`src/rtl/ascii_inst_pkg.sv`:
```
// ASCII byte constants for the JSON command framing, plus a digit classifier.
// Latency: n/a (constants and pure functions only).
// Backpressure: n/a.
package ascii_inst_pkg;

    localparam logic [7:0] ASCII_LBRACE    = 8'h7B;
    localparam logic [7:0] ASCII_RBRACE    = 8'h7D;
    localparam logic [7:0] ASCII_QUOTE     = 8'h22;
    localparam logic [7:0] ASCII_COLON     = 8'h3A;
    localparam logic [7:0] ASCII_COMMA     = 8'h2C;
    localparam logic [7:0] ASCII_DOT       = 8'h2E;
    localparam logic [7:0] ASCII_MINUS     = 8'h2D;
    localparam logic [7:0] ASCII_LINE_FEED = 8'h0A;
    localparam logic [7:0] ASCII_T         = 8'h54;
    localparam logic [7:0] ASCII_L         = 8'h4C;
    localparam logic [7:0] ASCII_R         = 8'h52;
    localparam logic [7:0] ASCII_0         = 8'h30;
    localparam logic [7:0] ASCII_1         = 8'h31;
    localparam logic [7:0] ASCII_2         = 8'h32;
    localparam logic [7:0] ASCII_3         = 8'h33;
    localparam logic [7:0] ASCII_4         = 8'h34;
    localparam logic [7:0] ASCII_5         = 8'h35;
    localparam logic [7:0] ASCII_6         = 8'h36;
    localparam logic [7:0] ASCII_7         = 8'h37;
    localparam logic [7:0] ASCII_8         = 8'h38;
    localparam logic [7:0] ASCII_9         = 8'h39;

    // True for the ten decimal digit characters; the low nibble is then the digit value.
    function automatic logic is_digit(input logic [7:0] b);
        return b inside {ASCII_0, ASCII_1, ASCII_2, ASCII_3, ASCII_4,
                         ASCII_5, ASCII_6, ASCII_7, ASCII_8, ASCII_9};
    endfunction

endpackage

```
`src/rtl/motor_cmd_pkg.sv`:
```
// Shared motor command encoding used by both the JSON sender and the JSON parser.
// Latency: n/a (types only).
// Backpressure: n/a.
package motor_cmd_pkg;

    typedef enum logic [4:0] {
        MC_STOP    = 5'b00001,
        MC_FORWARD = 5'b00010,
        MC_RIGHT   = 5'b00100,
        MC_LEFT    = 5'b01000,
        MC_SPIN    = 5'b10000
    } motor_cmd_e;

endpackage

```
`src/rtl/json_num_accum.sv`:
```
// Decimal accumulator: builds a signed milli-unit value from sign, one integer digit and up to 3 fraction digits.
// Latency: value reflects a digit strobe on the cycle after the strobe.
// Backpressure: none; the caller strobes at most one digit per cycle.
module json_num_accum #(
    parameter int VAL_W = 16
) (
    input  logic                    clk_i,
    input  logic                    rst_i,
    input  logic                    clr_i,
    input  logic                    neg_i,
    input  logic                    dig_vld_i,
    input  logic [1:0]              dig_pos_i,
    input  logic [3:0]              dig_i,
    output logic signed [VAL_W-1:0] val_o
);

    // Magnitude never exceeds 9999, so 14 bits hold it exactly.
    logic [13:0] mag_q;
    logic        neg_q;
    logic [13:0] wt_d;
    logic [13:0] add_d;
    logic signed [VAL_W-1:0] mag_s;

    // Positional weight: integer digit x1000, then fraction digits x100, x10, x1.
    always_comb begin
        wt_d = 14'd1;
        case (dig_pos_i)
            2'd0:    wt_d = 14'd1000;
            2'd1:    wt_d = 14'd100;
            2'd2:    wt_d = 14'd10;
            default: wt_d = 14'd1;
        endcase
        add_d = wt_d * {10'd0, dig_i};
    end

    // Clear wins over any strobe so a new field always starts from zero.
    always_ff @(posedge clk_i) begin
        if (rst_i || clr_i) begin
            mag_q <= '0;
            neg_q <= 1'b0;
        end else begin
            if (dig_vld_i) mag_q <= mag_q + add_d;
            if (neg_i)     neg_q <= 1'b1;
        end
    end

    assign mag_s = {{(VAL_W-14){1'b0}}, mag_q};
    assign val_o = neg_q ? -mag_s : mag_s;

endmodule

```
`src/rtl/json_uart_parser.sv`:
```
// Parses {"T":d,"L":n,"R":n}+LF frames from a UART byte stream into signed milli speeds and a one-hot motor command.
// Latency: outputs and cmd_valid appear 2 cycles after the LF handshake; parse_error 1 cycle after the bad byte.
// Backpressure: uart_ready is low only during the single EMIT cycle; one byte per cycle otherwise.
module json_uart_parser #(
    parameter int VAL_W = 16
) (
    input  logic                    clk,
    input  logic                    rst,
    input  logic [7:0]              uart_data,
    input  logic                    uart_valid,
    output logic                    uart_ready,
    output logic signed [VAL_W-1:0] left_speed,
    output logic signed [VAL_W-1:0] right_speed,
    output logic [3:0]              type_id,
    output logic [4:0]              motor_cmd,
    output logic                    cmd_valid,
    output logic                    parse_error
);

    import motor_cmd_pkg::*;
    import ascii_inst_pkg::*;

    typedef enum logic [3:0] {
        ST_IDLE, ST_KEY_OQ, ST_KEY, ST_KEY_CQ, ST_COLON, ST_T_DIG, ST_SIGN_INT,
        ST_DOT, ST_FRAC, ST_AFTER_FRAC, ST_SEP, ST_EOL, ST_EMIT
    } state_e;

    typedef enum logic [1:0] {KEY_T, KEY_L, KEY_R} key_e;

    localparam logic signed [VAL_W-1:0] ZERO = '0;

    state_e                  state_q;
    key_e                    key_q;
    logic                    minus_q;
    logic [1:0]              fcnt_q;
    logic [3:0]              t_stg_q;
    logic signed [VAL_W-1:0] l_stg_q;
    logic signed [VAL_W-1:0] r_stg_q;
    logic                    ready_q;
    logic signed [VAL_W-1:0] left_q;
    logic signed [VAL_W-1:0] right_q;
    logic [3:0]              type_q;
    motor_cmd_e              cmd_q;
    logic                    cmd_valid_q;
    logic                    err_q;

    logic                    hs;
    logic                    dig;
    logic                    byte_ok_d;
    logic [7:0]              key_char_d;
    logic [7:0]              sep_char_d;
    motor_cmd_e              cls_d;
    logic                    acc_clr;
    logic                    acc_neg;
    logic                    acc_dig_vld;
    logic [1:0]              acc_pos;
    logic signed [VAL_W-1:0] acc_val;

    assign hs  = uart_valid && ready_q;
    assign dig = is_digit(uart_data);

    // Key character and closing separator both follow the expected-key register.
    always_comb begin
        key_char_d = ASCII_T;
        sep_char_d = ASCII_COMMA;
        case (key_q)
            KEY_L:   key_char_d = ASCII_L;
            KEY_R:   begin key_char_d = ASCII_R; sep_char_d = ASCII_RBRACE; end
            default: key_char_d = ASCII_T;
        endcase
    end

    // Legality of the current byte in the current state; IDLE accepts anything silently.
    always_comb begin
        byte_ok_d = 1'b0;
        case (state_q)
            ST_IDLE:       byte_ok_d = 1'b1;
            ST_KEY_OQ,
            ST_KEY_CQ:     byte_ok_d = (uart_data == ASCII_QUOTE);
            ST_KEY:        byte_ok_d = (uart_data == key_char_d);
            ST_COLON:      byte_ok_d = (uart_data == ASCII_COLON);
            ST_T_DIG:      byte_ok_d = dig;
            ST_SIGN_INT:   byte_ok_d = dig || (uart_data == ASCII_MINUS && !minus_q);
            ST_DOT:        byte_ok_d = (uart_data == ASCII_DOT);
            ST_FRAC:       byte_ok_d = dig;
            ST_AFTER_FRAC: byte_ok_d = (dig && fcnt_q != 2'd3) || (uart_data == sep_char_d);
            ST_SEP:        byte_ok_d = (uart_data == ASCII_COMMA);
            ST_EOL:        byte_ok_d = (uart_data == ASCII_LINE_FEED);
            default:       byte_ok_d = 1'b0;
        endcase
    end

    assign acc_clr     = hs && state_q == ST_COLON && byte_ok_d;
    assign acc_neg     = hs && state_q == ST_SIGN_INT && uart_data == ASCII_MINUS && !minus_q;
    assign acc_dig_vld = hs && dig && (state_q == ST_SIGN_INT || state_q == ST_FRAC ||
                                       (state_q == ST_AFTER_FRAC && fcnt_q != 2'd3));
    assign acc_pos     = (state_q == ST_SIGN_INT) ? 2'd0 : 2'(fcnt_q + 2'd1);

    json_num_accum #(.VAL_W(VAL_W)) u_num_accum (
        .clk_i     (clk),
        .rst_i     (rst),
        .clr_i     (acc_clr),
        .neg_i     (acc_neg),
        .dig_vld_i (acc_dig_vld),
        .dig_pos_i (acc_pos),
        .dig_i     (uart_data[3:0]),
        .val_o     (acc_val)
    );

    // Classify staged L/R into the motor command; first matching rule wins.
    always_comb begin
        cls_d = MC_STOP;
        if (l_stg_q == ZERO && r_stg_q == ZERO)                      cls_d = MC_STOP;
        else if (l_stg_q == r_stg_q && l_stg_q > ZERO)               cls_d = MC_FORWARD;
        else if (l_stg_q > ZERO && r_stg_q < ZERO && l_stg_q == -r_stg_q) cls_d = MC_SPIN;
        else if (l_stg_q > r_stg_q)                                  cls_d = MC_RIGHT;
        else if (l_stg_q < r_stg_q)                                  cls_d = MC_LEFT;
        else                                                         cls_d = MC_STOP;
    end

    // Frame FSM with staging and registered outputs; a bad '{' restarts a frame rather than idling.
    always_ff @(posedge clk) begin
        if (rst) begin
            state_q     <= ST_IDLE;
            key_q       <= KEY_T;
            minus_q     <= 1'b0;
            fcnt_q      <= 2'd0;
            t_stg_q     <= '0;
            l_stg_q     <= '0;
            r_stg_q     <= '0;
            ready_q     <= 1'b0;
            left_q      <= '0;
            right_q     <= '0;
            type_q      <= '0;
            cmd_q       <= MC_STOP;
            cmd_valid_q <= 1'b0;
            err_q       <= 1'b0;
        end else begin
            cmd_valid_q <= 1'b0;
            err_q       <= 1'b0;
            ready_q     <= 1'b1;
            if (state_q == ST_EMIT) begin
                left_q      <= l_stg_q;
                right_q     <= r_stg_q;
                type_q      <= t_stg_q;
                cmd_q       <= cls_d;
                cmd_valid_q <= 1'b1;
                state_q     <= ST_IDLE;
            end else if (hs) begin
                if (!byte_ok_d) begin
                    err_q   <= 1'b1;
                    key_q   <= KEY_T;
                    state_q <= (uart_data == ASCII_LBRACE) ? ST_KEY_OQ : ST_IDLE;
                end else begin
                    case (state_q)
                        ST_IDLE: if (uart_data == ASCII_LBRACE) begin
                            key_q   <= KEY_T;
                            state_q <= ST_KEY_OQ;
                        end
                        ST_KEY_OQ: state_q <= ST_KEY;
                        ST_KEY:    state_q <= ST_KEY_CQ;
                        ST_KEY_CQ: state_q <= ST_COLON;
                        ST_COLON: begin
                            minus_q <= 1'b0;
                            fcnt_q  <= 2'd0;
                            state_q <= (key_q == KEY_T) ? ST_T_DIG : ST_SIGN_INT;
                        end
                        ST_T_DIG: begin
                            t_stg_q <= uart_data[3:0];
                            state_q <= ST_SEP;
                        end
                        ST_SIGN_INT: begin
                            if (uart_data == ASCII_MINUS) minus_q <= 1'b1;
                            else                          state_q <= ST_DOT;
                        end
                        ST_DOT: state_q <= ST_FRAC;
                        ST_FRAC: begin
                            fcnt_q  <= 2'd1;
                            state_q <= ST_AFTER_FRAC;
                        end
                        ST_AFTER_FRAC: begin
                            if (dig) begin
                                fcnt_q <= fcnt_q + 2'd1;
                            end else if (key_q == KEY_L) begin
                                l_stg_q <= acc_val;
                                key_q   <= KEY_R;
                                state_q <= ST_KEY_OQ;
                            end else begin
                                r_stg_q <= acc_val;
                                state_q <= ST_EOL;
                            end
                        end
                        ST_SEP: begin
                            key_q   <= KEY_L;
                            state_q <= ST_KEY_OQ;
                        end
                        ST_EOL: begin
                            ready_q <= 1'b0;
                            state_q <= ST_EMIT;
                        end
                        default: state_q <= ST_IDLE;
                    endcase
                end
            end
        end
    end

    assign uart_ready  = ready_q;
    assign left_speed  = left_q;
    assign right_speed = right_q;
    assign type_id     = type_q;
    assign motor_cmd   = cmd_q;
    assign cmd_valid   = cmd_valid_q;
    assign parse_error = err_q;

endmodule

```
`config.mk`:
```
export PLATFORM = asap7
export DESIGN_NAME = json_uart_parser
export DESIGN_NICKNAME = d
export VERILOG_FILES = /design/src/rtl/ascii_inst_pkg.sv /design/src/rtl/motor_cmd_pkg.sv /design/src/rtl/json_num_accum.sv /design/src/rtl/json_uart_parser.sv
export SDC_FILE = /design/constraint.sdc
export NUM_CORES = 1
export LEC_CHECK = 0
export ABC_AREA = 1
export BUFFER_PORTS_ARGS = -buffer_cell BUFx4_ASAP7_75t_R
export CAP_MARGIN = 10
export CORE_MARGIN = 1.2
export CORE_UTILIZATION = 60
export CORNER = TC
export CTS_CLUSTER_SIZE = 12
export DETAILED_ROUTE_END_ITERATION = 10
export GPL_TIMING_DRIVEN = 0
export PLACE_DENSITY = 0.81
export RECOVER_POWER = 25
export SKIP_CTS_REPAIR_TIMING = 1
export SYNTH_ARGS = -nofsm -noshare
export SYNTH_HDL_FRONTEND = slang
export SYNTH_SLANG_ARGS = --single-unit
```
`constraint.sdc`:
```
# times in ps, capacitances in fF
create_clock -name clk -period 1550 [get_ports clk]
set_input_delay 232.5 -clock clk [delete_from_list [all_inputs] [get_ports clk]]
set_output_delay 232.5 -clock clk [all_outputs]
set_load 0.5 [all_outputs]
```
`asap7_excerpts/config.mk`:
```
# Excerpt of asap7/config.mk
# A value set with ?= is a default, which the design's own settings replace.
export DONT_USE_CELLS          = *x1p*_ASAP7* *xp*_ASAP7*
export DONT_USE_CELLS          += SDF* ICG*
export MIN_ROUTING_LAYER       ?= M2
export MIN_CLK_ROUTING_LAYER   ?= M4
export MAX_ROUTING_LAYER       ?= M7
```
`asap7_excerpts/tech.lef`:
```
# Excerpt of asap7/lef/asap7_tech_1x_201209.lef
LAYER M1
  TYPE ROUTING ;
  DIRECTION VERTICAL ;
  PITCH 0.036 ;
  WIDTH 0.018 ;
END M1
LAYER M2
  TYPE ROUTING ;
  DIRECTION HORIZONTAL ;
  WIDTH 0.018 ;
  PITCH 0.045 0.036 ;
END M2
LAYER M3
  TYPE ROUTING ;
  DIRECTION VERTICAL ;
  PITCH 0.036 ;
  WIDTH 0.018 ;
END M3
LAYER M4
  TYPE ROUTING ;
  DIRECTION HORIZONTAL ;
  PITCH 0.048 ;
  WIDTH 0.024 ;
END M4
LAYER M5
  TYPE ROUTING ;
  DIRECTION VERTICAL ;
  PITCH 0.048 ;
  WIDTH 0.024 ;
END M5
LAYER M6
  TYPE ROUTING ;
  DIRECTION HORIZONTAL ;
  PITCH 0.064 ;
  WIDTH 0.032 ;
END M6
LAYER M7
  TYPE ROUTING ;
  DIRECTION VERTICAL ;
  PITCH 0.064 ;
  WIDTH 0.032 ;
  TYPE ROUTING ;
  DIRECTION VERTICAL ;
END M7
# Excerpt of asap7/lef/asap7sc7p5t_28_R_1x_220121a.lef
SITE asap7sc7p5t
  CLASS CORE ;
  SIZE 0.054 BY 0.270 ;
END asap7sc7p5t
```
`asap7_excerpts/setRC.tcl`:
```
# Excerpt of asap7/setRC.tcl
# Resistance in kohm and capacitance in fF, per um of wire. Final timing uses extracted values instead.
set_layer_rc -layer M2 -resistance 4.62311E-02 -capacitance 1.84542E-01
set_layer_rc -layer M3 -resistance 3.63251E-02 -capacitance 1.53955E-01
set_layer_rc -layer M4 -resistance 2.03083E-02 -capacitance 1.89434E-01
set_layer_rc -layer M5 -resistance 1.93005E-02 -capacitance 1.71593E-01
set_layer_rc -layer M6 -resistance 1.18619E-02 -capacitance 1.76146E-01
set_layer_rc -layer M7 -resistance 1.25311E-02 -capacitance 1.47030E-01
set_wire_rc -signal -resistance 3.23151E-02 -capacitance 1.73323E-01
set_wire_rc -clock -resistance 5.13971E-02 -capacitance 1.44549E-01
```
`asap7_excerpts/cells.lib`:
```
/* Parts of the Liberty data used for synthesis and timing (excerpt, values as in the source).
   Cells: for some kinds of gate, the type with the most instances after synthesis of the first run.
   Some cells of the worst setup path after layout of the first run are included. Delay tables are
   given for some arcs of that path, cut to the rows and columns near its slews and loads. Of an
   arc's conditions, only those that set its delay on the path are kept. All files have the units
   and conditions of the first. Everything else is left out. */
/* asap7/lib/NLDM/asap7sc7p5t_AO_RVT_TT_nldm_211120.lib.gz */
library (asap7sc7p5t_AO_RVT_TT_nldm_211120) {
  delay_model : table_lookup;
  capacitive_load_unit (1,ff);
  leakage_power_unit : "1pW";
  time_unit : "1ps";
  voltage_unit : "1V";
  nom_temperature : 25;
  nom_voltage : 0.7;
  operating_conditions (PVT_0P7V_25C) {
    process : 1;
    temperature : 25;
    voltage : 0.7;
  }
  lu_table_template (delay_template_7x7_x1) {
    variable_1 : input_net_transition;
    variable_2 : total_output_net_capacitance;
  }
  cell (AO32x1_ASAP7_75t_R) {
    area : 0.11664;
    pin (Y) {
      direction : output;
      function : "(A1 * A2 * A3) + (B1 * B2)";
      timing () {
        related_pin : "A3";
        timing_sense : positive_unate;
        timing_type : combinational;
        when : "(A1 * A2 * B1 * !B2)";
        cell_fall (delay_template_7x7_x1) {
          index_1 ("10, 20, 40");
          index_2 ("0.72, 1.44, 2.88");
          values ( \
            "31.2542, 34.6926, 40.4249", \
            "33.9202, 37.3671, 43.119", \
            "39.0819, 42.5311, 48.2796" \
          );
        }
      }
    }
    pin (A1) {
      direction : input;
      capacitance : 0.502399;
    }
    pin (A2) {
      direction : input;
      capacitance : 0.416872;
    }
    pin (A3) {
      direction : input;
      capacitance : 0.465327;
    }
    pin (B1) {
      direction : input;
      capacitance : 0.443051;
    }
    pin (B2) {
      direction : input;
      capacitance : 0.401133;
    }
  }
}
/* asap7/lib/NLDM/asap7sc7p5t_INVBUF_RVT_TT_nldm_220122.lib.gz */
library (asap7sc7p5t_INVBUF_RVT_TT_nldm_211120) {
  cell (INVx1_ASAP7_75t_R) {
    area : 0.04374;
    leakage_power () {
      value : 51.1588;
    }
    pin (Y) {
      direction : output;
      function : "!A";
    }
    pin (A) {
      direction : input;
      capacitance : 0.619928;
    }
  }
}
/* asap7/lib/NLDM/asap7sc7p5t_OA_RVT_TT_nldm_211120.lib.gz */
library (asap7sc7p5t_OA_RVT_TT_nldm_211120) {
  cell (OA21x2_ASAP7_75t_R) {
    area : 0.10206;
    leakage_power () {
      value : 177.822;
    }
    pin (Y) {
      direction : output;
      function : "(A1 * B) + (A2 * B)";
    }
    pin (A1) {
      direction : input;
      capacitance : 0.554684;
    }
    pin (A2) {
      direction : input;
      capacitance : 0.584891;
    }
    pin (B) {
      direction : input;
      capacitance : 0.572654;
    }
  }
}
/* asap7/lib/NLDM/asap7sc7p5t_SEQ_RVT_TT_nldm_220123.lib */
library (asap7sc7p5t_SEQ_RVT_TT_nldm_220123) {
  cell (DFFHQNx1_ASAP7_75t_R) {
    area : 0.2916;
    leakage_power () {
      value : 229.737;
    }
    pin (QN) {
      direction : output;
      function : "IQN";
    }
    pin (CLK) {
      direction : input;
      capacitance : 0.474736;
    }
    pin (D) {
      direction : input;
      capacitance : 0.558822;
    }
    ff (IQN,IQNN) {
      clocked_on : "CLK";
      next_state : "!D";
    }
  }
}
/* asap7/lib/NLDM/asap7sc7p5t_SIMPLE_RVT_TT_nldm_211120.lib.gz */
library (asap7sc7p5t_SIMPLE_RVT_TT_nldm_211120) {
  lu_table_template (delay_template_7x7_x1) {
    variable_1 : input_net_transition;
    variable_2 : total_output_net_capacitance;
  }
  cell (AND3x1_ASAP7_75t_R) {
    area : 0.08748;
    pin (Y) {
      direction : output;
      function : "(A * B * C)";
      timing () {
        related_pin : "A";
        timing_sense : positive_unate;
        timing_type : combinational;
        cell_rise (delay_template_7x7_x1) {
          index_1 ("10, 20");
          index_2 ("1.44, 2.88");
          values ( \
            "27.0287, 33.423", \
            "29.7847, 36.242" \
          );
        }
      }
    }
    pin (A) {
      direction : input;
      capacitance : 0.589755;
    }
    pin (B) {
      direction : input;
      capacitance : 0.553015;
    }
    pin (C) {
      direction : input;
      capacitance : 0.55229;
    }
  }
  cell (FAx1_ASAP7_75t_R) {
    area : 0.20412;
    pin (CON) {
      direction : output;
      function : "(!A * !B) + (!A * !CI) + (!B * !CI)";
      timing () {
        related_pin : "CI";
        timing_sense : negative_unate;
        timing_type : combinational;
        when : "(!A * B)";
        cell_rise (delay_template_7x7_x1) {
          index_1 ("10, 20, 40, 80");
          index_2 ("2.88, 5.76, 11.52");
          values ( \
            "37.3081, 60.1437, 105.255", \
            "40.3977, 63.193, 108.287", \
            "47.0042, 69.6555, 114.823", \
            "60.2238, 83.0802, 127.573" \
          );
        }
      }
    }
    pin (SN) {
      direction : output;
      function : "(A * B * !CI) + (A * !B * CI) + (!A * B * CI) + (!A * !B * !CI)";
    }
    pin (A) {
      direction : input;
      capacitance : 1.82696;
    }
    pin (B) {
      direction : input;
      capacitance : 1.99671;
    }
    pin (CI) {
      direction : input;
      capacitance : 1.49446;
    }
  }
  cell (NAND2x1_ASAP7_75t_R) {
    area : 0.08748;
    leakage_power () {
      value : 91.2355;
    }
    pin (Y) {
      direction : output;
      function : "(!A) + (!B)";
    }
    pin (A) {
      direction : input;
      capacitance : 0.990183;
    }
    pin (B) {
      direction : input;
      capacitance : 0.990331;
    }
  }
  cell (NOR2x1_ASAP7_75t_R) {
    area : 0.08748;
    leakage_power () {
      value : 82.0628;
    }
    pin (Y) {
      direction : output;
      function : "(!A * !B)";
      timing () {
        related_pin : "A";
        timing_sense : negative_unate;
        timing_type : combinational;
        cell_rise (delay_template_7x7_x1) {
          index_1 ("40, 80, 160");
          index_2 ("0.72, 1.44, 2.88");
          values ( \
            "16.7342, 20.6124, 27.3509", \
            "20.8504, 25.9927, 34.468", \
            "25.2769, 32.434, 43.7216" \
          );
        }
      }
    }
    pin (A) {
      direction : input;
      capacitance : 1.00136;
    }
    pin (B) {
      direction : input;
      capacitance : 1.01718;
    }
  }
}
```
Word-level counts from Yosys, hierarchy flattened
Index checks and enable logic that the tools add are counted.
W data, S select, Z words.
{"block": "word_totals", "register_bits": 104, "input_bits": 11}
{"block": "classes", "n_addsub": 4, "n_mul": 1, "n_lt_le_gt_ge": 4, "n_eq_ne": 45, "mux": 34, "bitwise": 4, "n_reduce_logical": 40}
{"cell": "$eq A8 B6 Y1 const B", "count": 15}
{"cell": "$pmux W4 S12", "count": 1}
{"cell": "$eq A16 B16 Y1", "count": 2}
{"cell": "$logic_not A16 Y1", "count": 2}
{"cell": "$pmux W10 S3", "count": 1}
{"cell": "$mux W4", "count": 7}
{"cell": "$eq A4 B4 Y1 const B", "count": 5}
{"cell": "$reduce_and A6 Y1", "count": 3}
{"cell": "$eq A4 B3 Y1 const B", "count": 4}
{"cell": "$eq A8 B8 Y1", "count": 2}
{"cell": "$gt A16 B1 Y1 const B", "count": 1}
{"cell": "$gt A16 B16 Y1", "count": 1}
{"cell": "$lt A16 B1 Y1 const B", "count": 1}
{"cell": "$lt A16 B16 Y1", "count": 1}
{"cell": "$mux W16", "count": 1}
{"cell": "$neg A14 Y16", "count": 1}
{"cell": "$neg A16 Y16", "count": 1}
{"cell": "$logic_and A1 B1 Y1", "count": 15}
{"cell": "$mux W5", "count": 3}
{"cell": "$add A14 B14 Y14", "count": 1}
{"cell": "$mul A10 B4 Y14", "count": 1}
{"cell": "$mux W2", "count": 7}
{"cell": "$pmux W2 S3", "count": 2}
{"cell": "$pmux W1 S10", "count": 1}
{"cell": "27 further kinds", "count": 53}

Logic depth before layout (Yosys ltp)
Gate-level depths: netlist of the first run.
{"block": "depth", "ltp_word": 8, "mapped_depth": 22, "ltp_nobuf": 21}

Hierarchy
From an unflattened synthesis of the first run, not the netlist that was laid out.
{"block": "hier_totals", "hier_cells": 962, "area_unflattened_um2": 116.873}
{"mod": "json_uart_parser", "n_inst": 1, "cells_each": 631, "area_each_um2": 79.111, "seq_area_each_um2": 25.952}
{"mod": "json_num_accum", "n_inst": 1, "cells_each": 331, "area_each_um2": 37.762, "seq_area_each_um2": 4.374}

Worst setup path before layout of the first run
OpenSTA, ideal clock, no wires.
{"block": "synth_path", "kind": "input port to flip-flop", "from": "input port uart_data[1]", "to": "register u_num_accum.mag_q[11]", "setup_ps": 21.1, "t_arrival_ps": 666.1, "required_ps": 1528.9, "setup_slack_ps": 862.8, "path_stages": 17, "cell_sequence": "BUFx2 -> AO32x1 -> XOR2x2 -> AND3x1 -> FAx1 -> FAx1 -> FAx1 -> NOR2x1 -> AO32x1 -> AND2x2 -> INVx1 -> AOI21x1 -> INVx1 -> AOI211x1 -> NOR2x1 -> XOR2x2 -> AOI21x1"}
{"block": "synth_between", "elab_chain_len": 7, "elab_cells_between_ends": 30, "cone_classes": "add/sub (1); mul (1); eq/ne (18); mux (1); reduce/logical (9)"}
{"element": "from (decl)", "line": "json_uart_parser.sv:9", "source": "input logic [7:0] uart_data,"}
{"element": "branches (longest 7 deep; another with $mul A10 B4 Y14)"}
{"element": "to (signal assigned)", "line": "json_num_accum.sv:42", "source": "if (dig_vld_i) mag_q <= mag_q + add_d;"}
{"element": "to (decl)", "line": "json_num_accum.sv:18", "source": "logic [13:0] mag_q;"}
Several ways; the timed one is not identified.
A chain may end at the register's enable or synchronous reset.

Worst setup path after layout of the first run
Same ends and word-level chain as after synthesis.

Cells and area after synthesis of the first run, for the excerpt's cell types
{"cell": "INVx1", "count": 160, "area_um2": 6.998}
{"cell": "DFFHQNx1", "count": 100, "area_um2": 29.160}
{"cell": "NOR2x1", "count": 75, "area_um2": 6.561}
{"cell": "NAND2x1", "count": 66, "area_um2": 5.774}
{"cell": "OA21x2", "count": 58, "area_um2": 5.919}
{"cell": "AND3x1", "count": 26, "area_um2": 2.274}
{"cell": "FAx1", "count": 9, "area_um2": 1.837}
{"cell": "AO32x1", "count": 6, "area_um2": 0.700}
{"cell": "other types (33)", "count": 379, "area_um2": 44.454}
{"cell": "all cells", "count": 879, "area_um2": 103.678}

Worst setup path after layout of the first run, arc by arc
Extracted parasitics: loads include the wires, and delays are computed at the effective capacitance, not at the whole load.
{"block": "layout_launch", "kind": "input port to flip-flop", "port_arrival_ps": 232.5}
{"cell": "BUFx4", "pins": "A -> Y", "edges": "fall -> fall", "input_wire_delay_ps": 0.0, "input_slew_ps": 0.1, "output_load_fF": 1.24, "arc_delay_ps": 22.5, "t_out_ps": 255.0}
{"cell": "BUFx2", "pins": "A -> Y", "edges": "fall -> fall", "input_wire_delay_ps": 0.1, "input_slew_ps": 10.3, "output_load_fF": 9.19, "arc_delay_ps": 33.6, "t_out_ps": 288.7}
{"cell": "AO32x1", "pins": "A3 -> Y", "edges": "fall -> fall", "input_wire_delay_ps": 1.8, "input_slew_ps": 38.0, "output_load_fF": 2.17, "arc_delay_ps": 44.7, "t_out_ps": 335.2}
{"cell": "XOR2x2", "pins": "A -> Y", "edges": "fall -> rise", "input_wire_delay_ps": 0.5, "input_slew_ps": 22.1, "output_load_fF": 1.86, "arc_delay_ps": 38.7, "t_out_ps": 374.3}
{"cell": "AND3x1", "pins": "A -> Y", "edges": "rise -> rise", "input_wire_delay_ps": 0.1, "input_slew_ps": 14.6, "output_load_fF": 2.23, "arc_delay_ps": 31.8, "t_out_ps": 406.2}
{"cell": "FAx1", "pins": "CI -> CON", "edges": "rise -> fall", "input_wire_delay_ps": 0.1, "input_slew_ps": 26.6, "output_load_fF": 1.58, "arc_delay_ps": 26.1, "t_out_ps": 432.4}
{"cell": "FAx1", "pins": "CI -> CON", "edges": "fall -> rise", "input_wire_delay_ps": 0.1, "input_slew_ps": 34.0, "output_load_fF": 3.60, "arc_delay_ps": 50.6, "t_out_ps": 483.1}
{"cell": "FAx1", "pins": "CI -> CON", "edges": "rise -> fall", "input_wire_delay_ps": 0.2, "input_slew_ps": 82.2, "output_load_fF": 2.14, "arc_delay_ps": 44.6, "t_out_ps": 528.0}
{"cell": "NOR2x1", "pins": "A -> Y", "edges": "fall -> rise", "input_wire_delay_ps": 0.1, "input_slew_ps": 53.3, "output_load_fF": 0.52, "arc_delay_ps": 16.9, "t_out_ps": 545.0}
{"cell": "AO32x1", "pins": "A2 -> Y", "edges": "rise -> rise", "input_wire_delay_ps": 0.0, "input_slew_ps": 15.4, "output_load_fF": 1.76, "arc_delay_ps": 30.2, "t_out_ps": 575.2}
{"cell": "AND2x2", "pins": "B -> Y", "edges": "rise -> rise", "input_wire_delay_ps": 0.1, "input_slew_ps": 22.9, "output_load_fF": 1.47, "arc_delay_ps": 24.9, "t_out_ps": 600.2}
{"cell": "INVx1", "pins": "A -> Y", "edges": "rise -> fall", "input_wire_delay_ps": 0.1, "input_slew_ps": 12.1, "output_load_fF": 1.02, "arc_delay_ps": 9.3, "t_out_ps": 609.6}
{"cell": "AOI21x1", "pins": "A2 -> Y", "edges": "fall -> rise", "input_wire_delay_ps": 0.1, "input_slew_ps": 10.2, "output_load_fF": 2.67, "arc_delay_ps": 19.2, "t_out_ps": 628.9}
{"cell": "INVx1", "pins": "A -> Y", "edges": "rise -> fall", "input_wire_delay_ps": 0.2, "input_slew_ps": 30.7, "output_load_fF": 1.63, "arc_delay_ps": 16.5, "t_out_ps": 645.7}
{"cell": "AOI211x1", "pins": "C -> Y", "edges": "fall -> rise", "input_wire_delay_ps": 0.1, "input_slew_ps": 18.5, "output_load_fF": 1.12, "arc_delay_ps": 18.3, "t_out_ps": 664.1}
{"cell": "NOR2x1", "pins": "B -> Y", "edges": "rise -> fall", "input_wire_delay_ps": 0.1, "input_slew_ps": 25.2, "output_load_fF": 0.96, "arc_delay_ps": 13.8, "t_out_ps": 678.0}
{"cell": "XOR2x2", "pins": "A -> Y", "edges": "fall -> fall", "input_wire_delay_ps": 0.1, "input_slew_ps": 16.1, "output_load_fF": 1.47, "arc_delay_ps": 29.5, "t_out_ps": 707.5}
{"cell": "AOI21x1", "pins": "A2 -> Y", "edges": "fall -> rise", "input_wire_delay_ps": 0.3, "input_slew_ps": 12.1, "output_load_fF": 0.69, "arc_delay_ps": 12.0, "t_out_ps": 719.8}
{"block": "layout_path_end", "t_arrival_ps": 719.9, "required_ps": 1602.7, "setup_slack_ps": 882.8}

==> results.md, run 1 <==
- Synth warn: 1
- First-pass GRT wire length: between 3000 and 4000 um
- FF-to-FF End: u_num_accum.mag_q[11]$_SDFFE_PP0P_
- CTS HTree Levels: 3
- Power Density: approximately 1400 nW/um2
- Worst Hold Class: reg2reg
- Nets@finish: a little under 1000
- Die area: around 240 um2
- Max Clock Freq: 1500 MHz
- Setup WS post-layout: between 800 and 900 ps
- Cts bufs inserted: 9
- Vias/cell: 6.80
- Switching share of total power: between 20% and 30%
- Final wirelength: roughly 1900 um
- CTS tree: built
- Ys flop type: DFFHQNx1
- Top-count cell post-synth: INVx1
- Fin. Hold Viols: 0
- Mapped Cells: around 900
- Final HPWL DP: around 1600 um
- Commonest cells post-synth: INVx1 (160), DFFHQNx1 (100), NOR2x1 (75), NAND2x1 (66), OA21x2 (58)
- VDD IR max: ~0.66 mV
- Hold Path Cell Cnt: 1
- Total grt overflow: 0
- HP Start: right_speed[2]$_SDFFE_PP0P_
- Status: completed
- Ant diodes: 0
- Filler cells: 928
- Final instance area: ~110 um2
- Antenna Nets Post-Route: 0
- Layout cell share with drive strength beyond 1: ~31%
- Slew at the pin with the worst max-slew slack: 114 ps
- Port Buffers: between 50 and 60
- Number of global-route vias before repair: approximately 6500
- Seq/Total Area, Yosys: between 20% and 30%
- Final Slew Violations: 0
- Startpoint types: input pin
- Residual DRC: 0
- Clock root buffer: BUFx4
- Period minus WS final: between 600 and 700 ps
- Setup_tns: 0 ps
- Critical path class: in2reg
- Max-Cap Viols: 0
- Internal: roughly 120 uW
- Synth top area share: between 20% and 30%
- Synthesis-stage register bit count: 100
- Top cells by area, synth: DFFHQNx1 (28%), XOR2x2 (7.0%), INVx1 (6.8%)
- Cell taking the most area after synthesis: DFFHQNx1
- DP Area: ~110 um2
- Die Y: between 15 and 20 um
- Core Footprint: 169 um2
- Gr usage total: a little under a tenth
- FF-to-FF setup slack: 918 ps
- Critical Path RT: between 1500 and 2000 ps
- Placer congestion estimate: 0.552
- RSZ-0062 raised after global routing: no
- Ports: between 50 and 60
- Fraction of registers with async set/reset: 0%
- Worst hold endpoint: right_speed[2]$_SDFFE_PP0P_
- Final worst-path cycle share: a little over two fifths
- Clock latency on the worst-skew pair: around 68 ps
- Clk_skew: between 5 and 6 ps
- Share of power burned in registers: a little under half
- Critical Path Fanout Max: 10
- Clk network pwr share: between 30 and 40%
- Critical path arrival: just over 700 ps
- P_sw: 47.6 uW
- Die width: 15.5 um
- Post-Synthesis Cell Area: a little over 100 um2
- Post-synthesis net count: 899
- Synthesized area per cell: between 0.1 and 0.15 um2
- Worst R2R Start: state_q[0]$_SDFFE_PP0P_
- FF+latch area: ~29 um2
- Combinational Power Share: about a fifth
- CP endpoint kind: flop
- Clock sink total: 100
- Leak: roughly 0.12 uW
- Setup-failing EPs final: 0
- DRT Pass-1 Iters: 4
- Routed vias: between 7000 and 8000
- Initial Util: approximately three fifths
- CTS Buffer Depth: 2
- Cell variety after synth: just over 40
- Largest net degree at the start of global routing: 19
- Area Growth Syn to Fin: 10.5%
- Num rows: between 40 and 50
- R2r worst-path depth: 20
- Post-DR wirelength/cell: between 1.5 and 2 um
- Dpl ws: 810 ps
- Multi-input logic area: approximately 65 um2
- Clock slew at reported path FFs: between 30 and 40 ps
- Slew headroom: 64.2%
- Drt first-iter violations: between 80 and 90
==> metal layers <==
layer	global-route usage, %	wire length (um)	vias up
M2	21.4	720	3797
M7	0	0	-
M3	20.3	953	321
M4	1.79	137	37
M1	-	-	2949
M5	2.11	41	0
M6	0	0	0
==> cells in the final DEF (no fill, tap or decap), types with 2 or more instances in the layout <==
| master | n |
|---|---|
| AO22x1 | 30 |
| OAI22x1 | 7 |
| AOI211x1 | 5 |
| NAND2x2 | 7 |
| AO32x1 | 6 |
| FAx1 | 9 |
| INVx2 | 5 |
| AND2x4 | 3 |
| AND2x2 | 40 |
| XNOR2x2 | 18 |
| AOI21x1 | 54 |
| OR3x1 | 16 |
| NOR2x2 | 7 |
| AO221x1 | 3 |
| BUFx24 | 2 |
| OA21x2 | 58 |
| OR4x1 | 3 |
| OR2x2 | 5 |
| INVx3 | 3 |
| AO21x1 | 51 |
| AND4x1 | 7 |
| OAI21x1 | 18 |
| XOR2x2 | 45 |
| DFFHQNx1 | 100 |
| NOR2x1 | 75 |
| BUFx2 | 24 |
| OA211x2 | 4 |
| NAND3x1 | 10 |
| MAJx2 | 4 |
| INVx5 | 2 |
| NAND2x1 | 66 |
| INVx1 | 160 |
| AND3x1 | 26 |
| AND5x1 | 2 |
| BUFx4 | 63 |
==> layout make-up <==
| class | count | area share, % |
|---|---|---|
| plain buffers | 27 | 1.96 |
| clock buffers | 11 | 1.57 |
| clock inverters | 5 | 0.649 |
| inverters | 167 | 6.49 |
| multi-input cells | 585 | 56.6 |
| flip-flops and latches | 100 | 25.5 |
| well taps | 96 | 2.44 |
| repair buffers | 54 | 4.81 |
==> sequential cells by signal, summed over array words and instances, names as in the netlist, 2 cells and up <==
signal / flops
motor_cmd: 5
state_q: 4
type_id: 4
key_q: 2
u_num_accum.mag_q: 14
fcnt_q: 2
right_speed: 15
l_stg_q: 15
t_stg_q: 4
left_speed: 15
r_stg_q: 15
==> cell families after synthesis <==
kind of cell	synth area share, %
AO/OA/AOI/OAI	25.6
adder cells (fa/ha/maj)	2.28
AND/OR/NAND/NOR	24.8
XOR/XNOR	9.91
buffers and inverters	9.34
flip-flops	28.1
==> worst max path at each step <==
stage / to / startpoint / slack, ps / cells after the start
after global placement: u_num_accum.mag_q[11]$_SDFFE_PP0P_ / uart_data[1] / 811 / 18
final: u_num_accum.mag_q[11]$_SDFFE_PP0P_ / uart_data[1] / 883 / 18
after CTS: u_num_accum.mag_q[11]$_SDFFE_PP0P_ / uart_data[1] / 885 / 18
after global routing: u_num_accum.mag_q[11]$_SDFFE_PP0P_ / uart_data[1] / 864 / 18
after detailed placement: u_num_accum.mag_q[11]$_SDFFE_PP0P_ / uart_data[1] / 810 / 18
after floorplan: u_num_accum.mag_q[11]$_SDFFE_PP0P_ / uart_data[1] / 863 / 17
==> through the flow <==
step                hold WS [ps]  util (%)  instances  power (uW)
CTS                         52.7      67.6       1045         164
global placement            53.2      66.1       1029         113
floorplan                   51.5         -        879         110
finish                      53.3      67.6       1045         164
detailed placement          53.3      66.1       1029         113
global route                54.6      67.6       1045         168
==> critical path: stages <==
cell      delay (ps)
BUFx4             23
BUFx2             34
AO32x1            45
XOR2x2            39
AND3x1            32
FAx1              26
FAx1              51
FAx1              45
NOR2x1            17
AO32x1            30
AND2x2            25
INVx1              9
AOI21x1           19
INVx1             17
AOI211x1          18
NOR2x1            14
XOR2x2            29
AOI21x1           12
==> power by group through the flow <==
stage	registers (uW)	logic [uW]	clock network (uW)
6_report	77.4	32.4	53.9
3_3_place_gp	80.8	32.2	0
2_1_floorplan	80.7	28.9	0
3_5_place_dp	80.8	32.4	0
5_1_grt	77.4	34.0	56.2
4_1_cts	77.4	32.4	54.2
No activity file was read; power rests on OpenSTA's default activity.
==> inputs of run 2 (changes only) <==
--- a/config.mk
+++ b/config.mk
@@ -5,16 +5,16 @@
 export SDC_FILE = /design/constraint.sdc
 export NUM_CORES = 1
 export LEC_CHECK = 0
-export ABC_AREA = 1
+export ABC_AREA = 0
 export BUFFER_PORTS_ARGS = -buffer_cell BUFx4_ASAP7_75t_R
 export CAP_MARGIN = 10
 export CORE_MARGIN = 1.2
-export CORE_UTILIZATION = 60
+export CORE_UTILIZATION = 56
 export CORNER = TC
 export CTS_CLUSTER_SIZE = 12
 export DETAILED_ROUTE_END_ITERATION = 10
 export GPL_TIMING_DRIVEN = 0
-export PLACE_DENSITY = 0.81
+export PLACE_DENSITY = 0.79
 export RECOVER_POWER = 25
 export SKIP_CTS_REPAIR_TIMING = 1
 export SYNTH_ARGS = -nofsm -noshare
==> constraint.sdc (replaced) <==
# times in ps, capacitances in fF
create_clock -name clk -period 570 [get_ports clk]
set_input_delay 85.5 -clock clk [delete_from_list [all_inputs] [get_ports clk]]
set_output_delay 85.5 -clock clk [all_outputs]
set_load 0.5 [all_outputs]
==> run 2 against run 1 <==
Net effect: the flow now finishes with violations (negative setup slack); sequential share of layout area down 1.4 points; sequential power rose to 2.7 times the previous value; non-clock buffer count up 74; critical path depth up 1; combinational power up 52%; area after synthesis up 2.1%.
==> results.md, run 2 <==
- Residual DRC: 0 (unchanged)
- M4 WL post-DR: 178 um (+30%)
- Ports: 55 (unchanged)
- Ys flop type: DFFHQNx1
- Ant diodes: 0 (unchanged)
- Clock root buffer: BUFx4
- Critical Path Fanout Max: 7 (-3)
- Cell taking the most area after synthesis: DFFHQNx1
- Fin. Hold Viols: 0 (unchanged)
- Setup_tns: -154 ps (-154 ps)
- CP endpoint kind: flop
- Port Buffers: 53 (-1.9%)
- FF+latch area: 29.2 um2 (+0.10%)
- Drt first-iter violations: 254 (+190%)
- Period minus WS final: approximately 640 ps
- Most frequent CP cell: MAJx2
- Clk network pwr share: 34.5% (+1.6 points)
- Crit path cell chain: AND2x4 -> BUFx12f -> AND2x4 -> OR3x1 -> XOR2x2 -> FAx1 -> FAx1 -> FAx1 -> BUFx3 -> MAJx2 -> NOR2x1 -> OR4x1 -> NAND3x1 -> MAJx2 -> MAJx2 -> MAJx2 -> OA21x2 -> AND3x1 -> OR3x1
- Critical path's slowest cell: DFFHQNx2
- Die width: 16.1 um (+3.9%)
- Num rows: 50 (+4.2%)
- Die area: 261 um2 (+7.9%)
- Nets@finish: 1006 (+4.4%)
- Layout cell share with drive strength beyond 1: 45.4% (+14 points)
- Mapped Cells: 886 (+0.80%)
- Placer congestion estimate: 0.581 (+5.3%)
- M3 WL post-DR: 1130 um (+18%)
- VDD IR max: 1.31 mV (+100%)
- Crit path largest cell delay: 77 ps (+27 ps)
- Area Growth Syn to Fin: 14.5%
- CTS Buffer Depth: 2 (unchanged)
- Gr usage total: 9.95% (+0.49 points)
- Share of power burned in registers: 52.9% (+5.6 points)
- Critical path class: reg2reg
- Core Footprint: 184 um2 (+8.9%)
- Max-Cap Viols: 0 (unchanged)
- RSZ-0062 raised after global routing: yes
- Setup WS post-layout: -73.0 ps (-956 ps)
- Largest net degree at the start of global routing: 17 (-2)
- Antenna Nets Post-Route: 0 (unchanged)
- Fraction of registers with async set/reset: 0% (unchanged)
- Multi-input logic area: 67.2 um2 (+3.6%)
- Top cells by area, synth: DFFHQNx1 (28%), OA211x2 (10%), NAND2x1 (8.4%)
- Critical path arrival: 698 ps (-22 ps)
- Number of global-route vias before repair: 7065 (+8.1%)
- Final Slew Violations: 0 (unchanged)
- Status: finished with violations
- Synthesized area per cell: 0.119 um2 (+1.3%)
- CTS tree: built
- Seq/Total Area, Yosys: 27.6% (-0.57 points)
- Filler cells: 1004 (+8.2%)
- Slew at the pin with the worst max-slew slack: 99.4 ps (-15.0 ps)
- DP Area: 115 um2 (+2.9%)
- Synth warn: 1 (unchanged)
- Combinational Power Share: 12.6% (-7.2 points)
- Setup-failing EPs final: 4 (+4)
- CTS HTree Levels: 3 (unchanged)
- Clock latency on the worst-skew pair: 66 ps (-2 ps)
- Startpoint types: flop
- Power Density: 3220 nW/um2 (+120%)
- Slew headroom: 68.9% (+4.7 points)
- Commonest cells post-synth: INVx1 (109), NAND2x1 (102), DFFHQNx1 (100), OA211x2 (92), BUFx2 (59)
- Max Clock Freq: 1560 MHz
- Vias/cell: 7.35 (+8.1%)
- Critical Path RT: 625 ps (-978 ps)
- Final HPWL DP: 1690 um (+7.2%)
- Post-Synthesis Cell Area: 106 um2 (+2.1%)
- Total grt overflow: 0 (unchanged)
- Commonest non-fill, non-tap cell in the layout: INVx1
- Leak: 0.140 uW (+18%)
- Routed vias: 8019 (+13%)
- First-pass GRT wire length: 3460 um (+13%)
- P_sw: 96.0 uW (+100%)
- Top-count cell post-synth: INVx1
- Final instance area: 121 um2 (+5.8%)
- Post-synthesis net count: 906 (+0.78%)
- Clock sink total: 100 (unchanged)
- DRT Pass-1 Iters: 4 (unchanged)
- Worst Hold Class: in2reg
- Final wirelength: 2200 um (+19%)
- Cts bufs inserted: 9 (unchanged)
- Clk_skew: 4.86 ps (-0.787 ps)
- Commonest cells after routing, fill and taps aside: INVx1 (106), NAND2x1 (101), DFFHQNx1 (98)
- Synthesis-stage register bit count: 100 (unchanged)
- Final worst-path cycle share: 113%
- Uppermost layer routed: M5
- Switching share of total power: 24.6% (-4.4 points)
- Internal: 293 uW (+150%)
- Die Y: 16.1 um (+3.9%)
- Post-DR wirelength/cell: 2.02 um (+14%)
- M2 Routed Length: 858 um (+19%)
- Initial Util: 57.4% (-3.8 points)
- Cell variety after synth: 39 (-4.9%)
- Clock slew at reported path FFs: 30 ps (about the same)
- Synth top area share: 27.6% (-0.57 points)
- Failing checks: negative setup slack
==> run 2: cell types whose count changed after synthesis, moves of 28 or more <==
cell	before	now
AO22x1	30	2
AOI21x1	54	9
BUFx2	24	59
INVx1	160	109
NAND2x1	66	102
NOR2x1	75	28
OA211x2	4	92
OA21x2	58	27
==> run 2: final timing paths <==
check | from | to | slack, ps | cells past startpoint
max | state_q[3]$_SDFFE_PP0P_ | u_num_accum.mag_q[13]$_SDFFE_PP0P_ | -73 | 19
min reg2reg | motor_cmd[1]$_SDFFE_PP0P_ | motor_cmd[1]$_SDFFE_PP0P_ | 64 | 2
max reg2reg | state_q[3]$_SDFFE_PP0P_ | u_num_accum.mag_q[13]$_SDFFE_PP0P_ | -73 | 19
min | rst | fcnt_q[1]$_SDFFE_PP0P_ | 36 | 2
==> run 2: layout make-up <==
cell class,instances,area share [%]
tap,100,2.41
clock inverter,3,0.229
inverter,110,4.04
buffer,66,5.15
timing repair buffer,89,7.16
sequential,100,24.1
multi-input combinational,610,55.4
clock buffer,13,1.48
==> run 2: metrics by stage <==
step                      power (uW)  util [%]  cells  setup WS (ps)  hold slack [ps]
final                            390      65.7   1091          -73.0             36.0
after global routing             397      65.7   1091          -90.9             34.7
after CTS                        387      63.6   1055          -99.1             36.1
after detailed placement         261      62.5   1039           -116             64.9
after global placement           261      62.5   1039           -114             64.4
after floorplan                  254         -    886          -50.9             62.9
==> run 2: critical path: cells and delay by family, from the launching register on <==
family / cells / cell delay [ps]
buffers and inverters: 2 / 52
xor gates and xnor gates: 1 / 33
AOI/OAI and AO/OA: 1 / 21
and+or+nand+nor: 8 / 209
DFF: 1 / 77
adders and majority gates: 7 / 234
==> run 2: kinds of logic (layout without fill, tap and decap cells) <==
kind of cell,count (synthesis),count (layout),share of synthesized area (%)
flip-flops,100,100,27.6
AO/OA/AOI/OAI,222,222,23.5
adder cells (fa/ha/maj),25,25,3.72
XOR/XNOR,71,71,10.8
AND/OR/NAND/NOR,292,292,25.1
buffers and inverters,176,281,9.42
==> run 2: metal layers <==
| metal | GRT usage (%) | vias up |
|---|---|---|
| M1 | - | 3187 |
| M2 | 23.4 | 4355 |
| M3 | 20.8 | 443 |
| M4 | 1.87 | 34 |
| M5 | 1.90 | 0 |
| M6 | 0 | 0 |
| M7 | 0 | - |
==> run 2: power by group through the flow <==
stage / sequential [uW] / clock [uW] / combinational, uW
CTS: 206 / 135 / 45.9
finish: 206 / 134 / 49.2
global route: 206 / 140 / 51.2
floorplan: 215 / 0 / 38.5
detailed placement: 215 / 0 / 45.8
global placement: 215 / 0 / 45.3
==> inputs of run 3 (changes only) <==
==> constraint.sdc (replaced) <==
# times in ps, capacitances in fF
create_clock -name clk -period 570 [get_ports clk]
set_input_delay 114 -clock clk [delete_from_list [all_inputs] [get_ports clk]]
set_output_delay 114 -clock clk [all_outputs]
set_load 0.5 [all_outputs]
==> run 3 against run 2 <==
Net effect: the run still ends with negative setup slack unresolved; power grew 2.8%; largest power group unchanged; hold slack gained 27 ps; combinational power shrank 3%; sequential power is essentially flat; routed wire length shrank 1.1%; non-clock buffer count grew 2; largest cell class unchanged; sequential cell count is the same; count of clock-buffer cells in the layout is the same.
==> results.md, run 3 (synthesized netlist as in run 2, its figures left out) <==
- Antenna Nets Post-Route: 0 (unchanged)
- Critical Path Fanout Max: 6 (-1)
- Leak: 0.141 uW (+0.35%)
- Final HPWL DP: 1680 um (-0.53%)
- Layout Cells excl Fill: 1093 (+0.18%)
- First-pass GRT wire length: 3410 um (-1.2%)
- Final wirelength: 2180 um (-1.1%)
- Num rows: 50 (unchanged)
- Drt first-iter violations: 240 (-5.5%)
- Worst Hold Class: reg2reg
- Fin. Hold Viols: 0 (unchanged)
- CTS HTree Levels: 3 (unchanged)
- Slew at the pin with the worst max-slew slack: 82.2 ps (-17.3 ps)
- Initial Util: 57.4% (unchanged)
- Critical path class: reg2reg
- Slew headroom: 74.3% (+5.4 points)
- Total grt overflow: 0 (unchanged)
- Failing checks: negative setup slack
- Die Y: 16.1 um (unchanged)
- Status: finished with violations
- Max Clock Freq: 1620 MHz (+4.1%)
- DRT Pass-1 Iters: 4 (unchanged)
- Clock latency on the worst-skew pair: 67 ps (about the same)
- Final Slew Violations: 0 (unchanged)
- Ant diodes: 0 (unchanged)
- Setup WS post-layout: -47.4 ps (+25.6 ps)
- Dpl ws: -148 ps (-32.1 ps)
- CP endpoint kind: flop
- CTS tree: built
- Gr usage total: 9.82% (-0.13 points)
- Critical path arrival: 673 ps (-25 ps)
- Cts bufs inserted: 9 (unchanged)
- Residual DRC: 0 (unchanged)
- Die width: 16.1 um (unchanged)
- Setup-failing EPs final: 3 (-1)
- Startpoint types: flop
- Routed vias: 7951 (-0.85%)
- Layout cell share with drive strength beyond 1: 45.4% (about the same)
- Cells after DPL: 1039 (unchanged)
- Clock slew at reported path FFs: 32 ps (+2 ps)
- RSZ-0062 raised after global routing: yes
- Placer congestion estimate: 0.581 (about the same)
- Ports: 55 (unchanged)
- VDD IR max: 1.30 mV (-1.2%)
- Clock root buffer: BUFx4
- Critical Path RT: 626 ps (about the same)
- Max-Cap Viols: 0 (unchanged)
- Port Buffers: 53 (unchanged)
- Nets@finish: 1008 (+0.20%)
- CTS Buffer Depth: 2 (unchanged)
- Commonest cells after routing, fill and taps aside: INVx1 (107), NAND2x1 (101), DFFHQNx1 (98)
- Final worst-path cycle share: 108% (-4.5 points)
- Filler cells: 1024 (+2.0%)
- Post-DR wirelength/cell: 1.99 um (-1.3%)
- PnR Total Power: 400 uW (+2.8%)
- Area Growth Syn to Fin: 14.8%
- Vias/cell: 7.27 (-1.0%)
- Clock sink total: 100 (unchanged)
- Period minus WS final: 617 ps (-25.6 ps)
- Core Footprint: 184 um2 (unchanged)
- Power Density: 3290 nW/um2 (+2.5%)
- Clk_skew: 5.30 ps (+0.438 ps)
- Number of global-route vias before repair: 6906 (-2.3%)
- Largest net degree at the start of global routing: 18 (+1)
- Die area: 261 um2 (unchanged)
- Commonest non-fill, non-tap cell in the layout: INVx1
==> run 3: changes by cell type in the layout (fill, tap and decap cells not counted), sizes merged <==
cell	before	now
BUF	168	170
CKINVDC	0	1
INV	113	112
==> run 3: worst paths after layout <==
kind / start / to / slack (ps) / cells after the start
hold reg to reg: motor_cmd[1]$_SDFFE_PP0P_ / motor_cmd[1]$_SDFFE_PP0P_ / 63 / 2
hold / removal: motor_cmd[1]$_SDFFE_PP0P_ / motor_cmd[1]$_SDFFE_PP0P_ / 63 / 2
setup / recovery: state_q[3]$_SDFFE_PP0P_ / u_num_accum.mag_q[13]$_SDFFE_PP0P_ / -47 / 19
setup reg to reg: state_q[3]$_SDFFE_PP0P_ / u_num_accum.mag_q[13]$_SDFFE_PP0P_ / -47 / 19
==> run 3: report_power, final <==
group,total [uW],internal (uW),switching [uW],leakage (uW)
Clock,147,71.8,74.8,0.00316
Combinational,47.9,24.0,23.7,0.116
Sequential,206,206,0.0385,0.0220
Total,400,302,98.6,0.141
==> run 3: routing by layer <==
metal,GRT usage (%),up-vias,routed length [um]
M7,0,-,0
M6,0,0,0
M5,1.93,0,32
M4,1.52,30,179
M3,20.5,449,1110
M2,23.4,4283,853
M1,-,3189,-
==> run 3: area by class of cell <==
cell class	count	area, um2	area share (%)
plain buffers	66	6.20	5.10
multi-input cells	610	67.1	55.2
clock inverters	3	0.554	0.456
well taps	100	2.92	2.40
clock buffers	13	1.97	1.62
repair buffers	91	8.76	7.21
flip-flops and latches	100	29.2	24.0
inverters	110	4.87	4.01
==> run 3: through the flow <==
stage	hold slack (ps)	TNS [ps]	instance area, um2	utilization, %
floorplan	62.9	-157	107	-
global placement	64.2	-493	115	62.3
detailed placement	63.9	-527	115	62.3
CTS	61.3	-361	117	63.7
global route	60.5	-144	122	65.9
finish	62.8	-84.5	122	65.9
==> run 3: worst max-delay path, stage by stage (launching register included) <==
cell	delay, ps
DFFHQNx2	78
AND2x4	30
BUFx12f	19
AND2x4	20
OR3x1	36
XOR2x2	33
FAx1	30
FAx1	43
FAx1	33
BUFx3	30
AOI211x1	16
AO21x1	31
OR4x1	41
NAND3x1	22
MAJx2	28
MAJx2	25
MAJx2	26
OA21x2	21
AND3x1	24
OR3x1	16
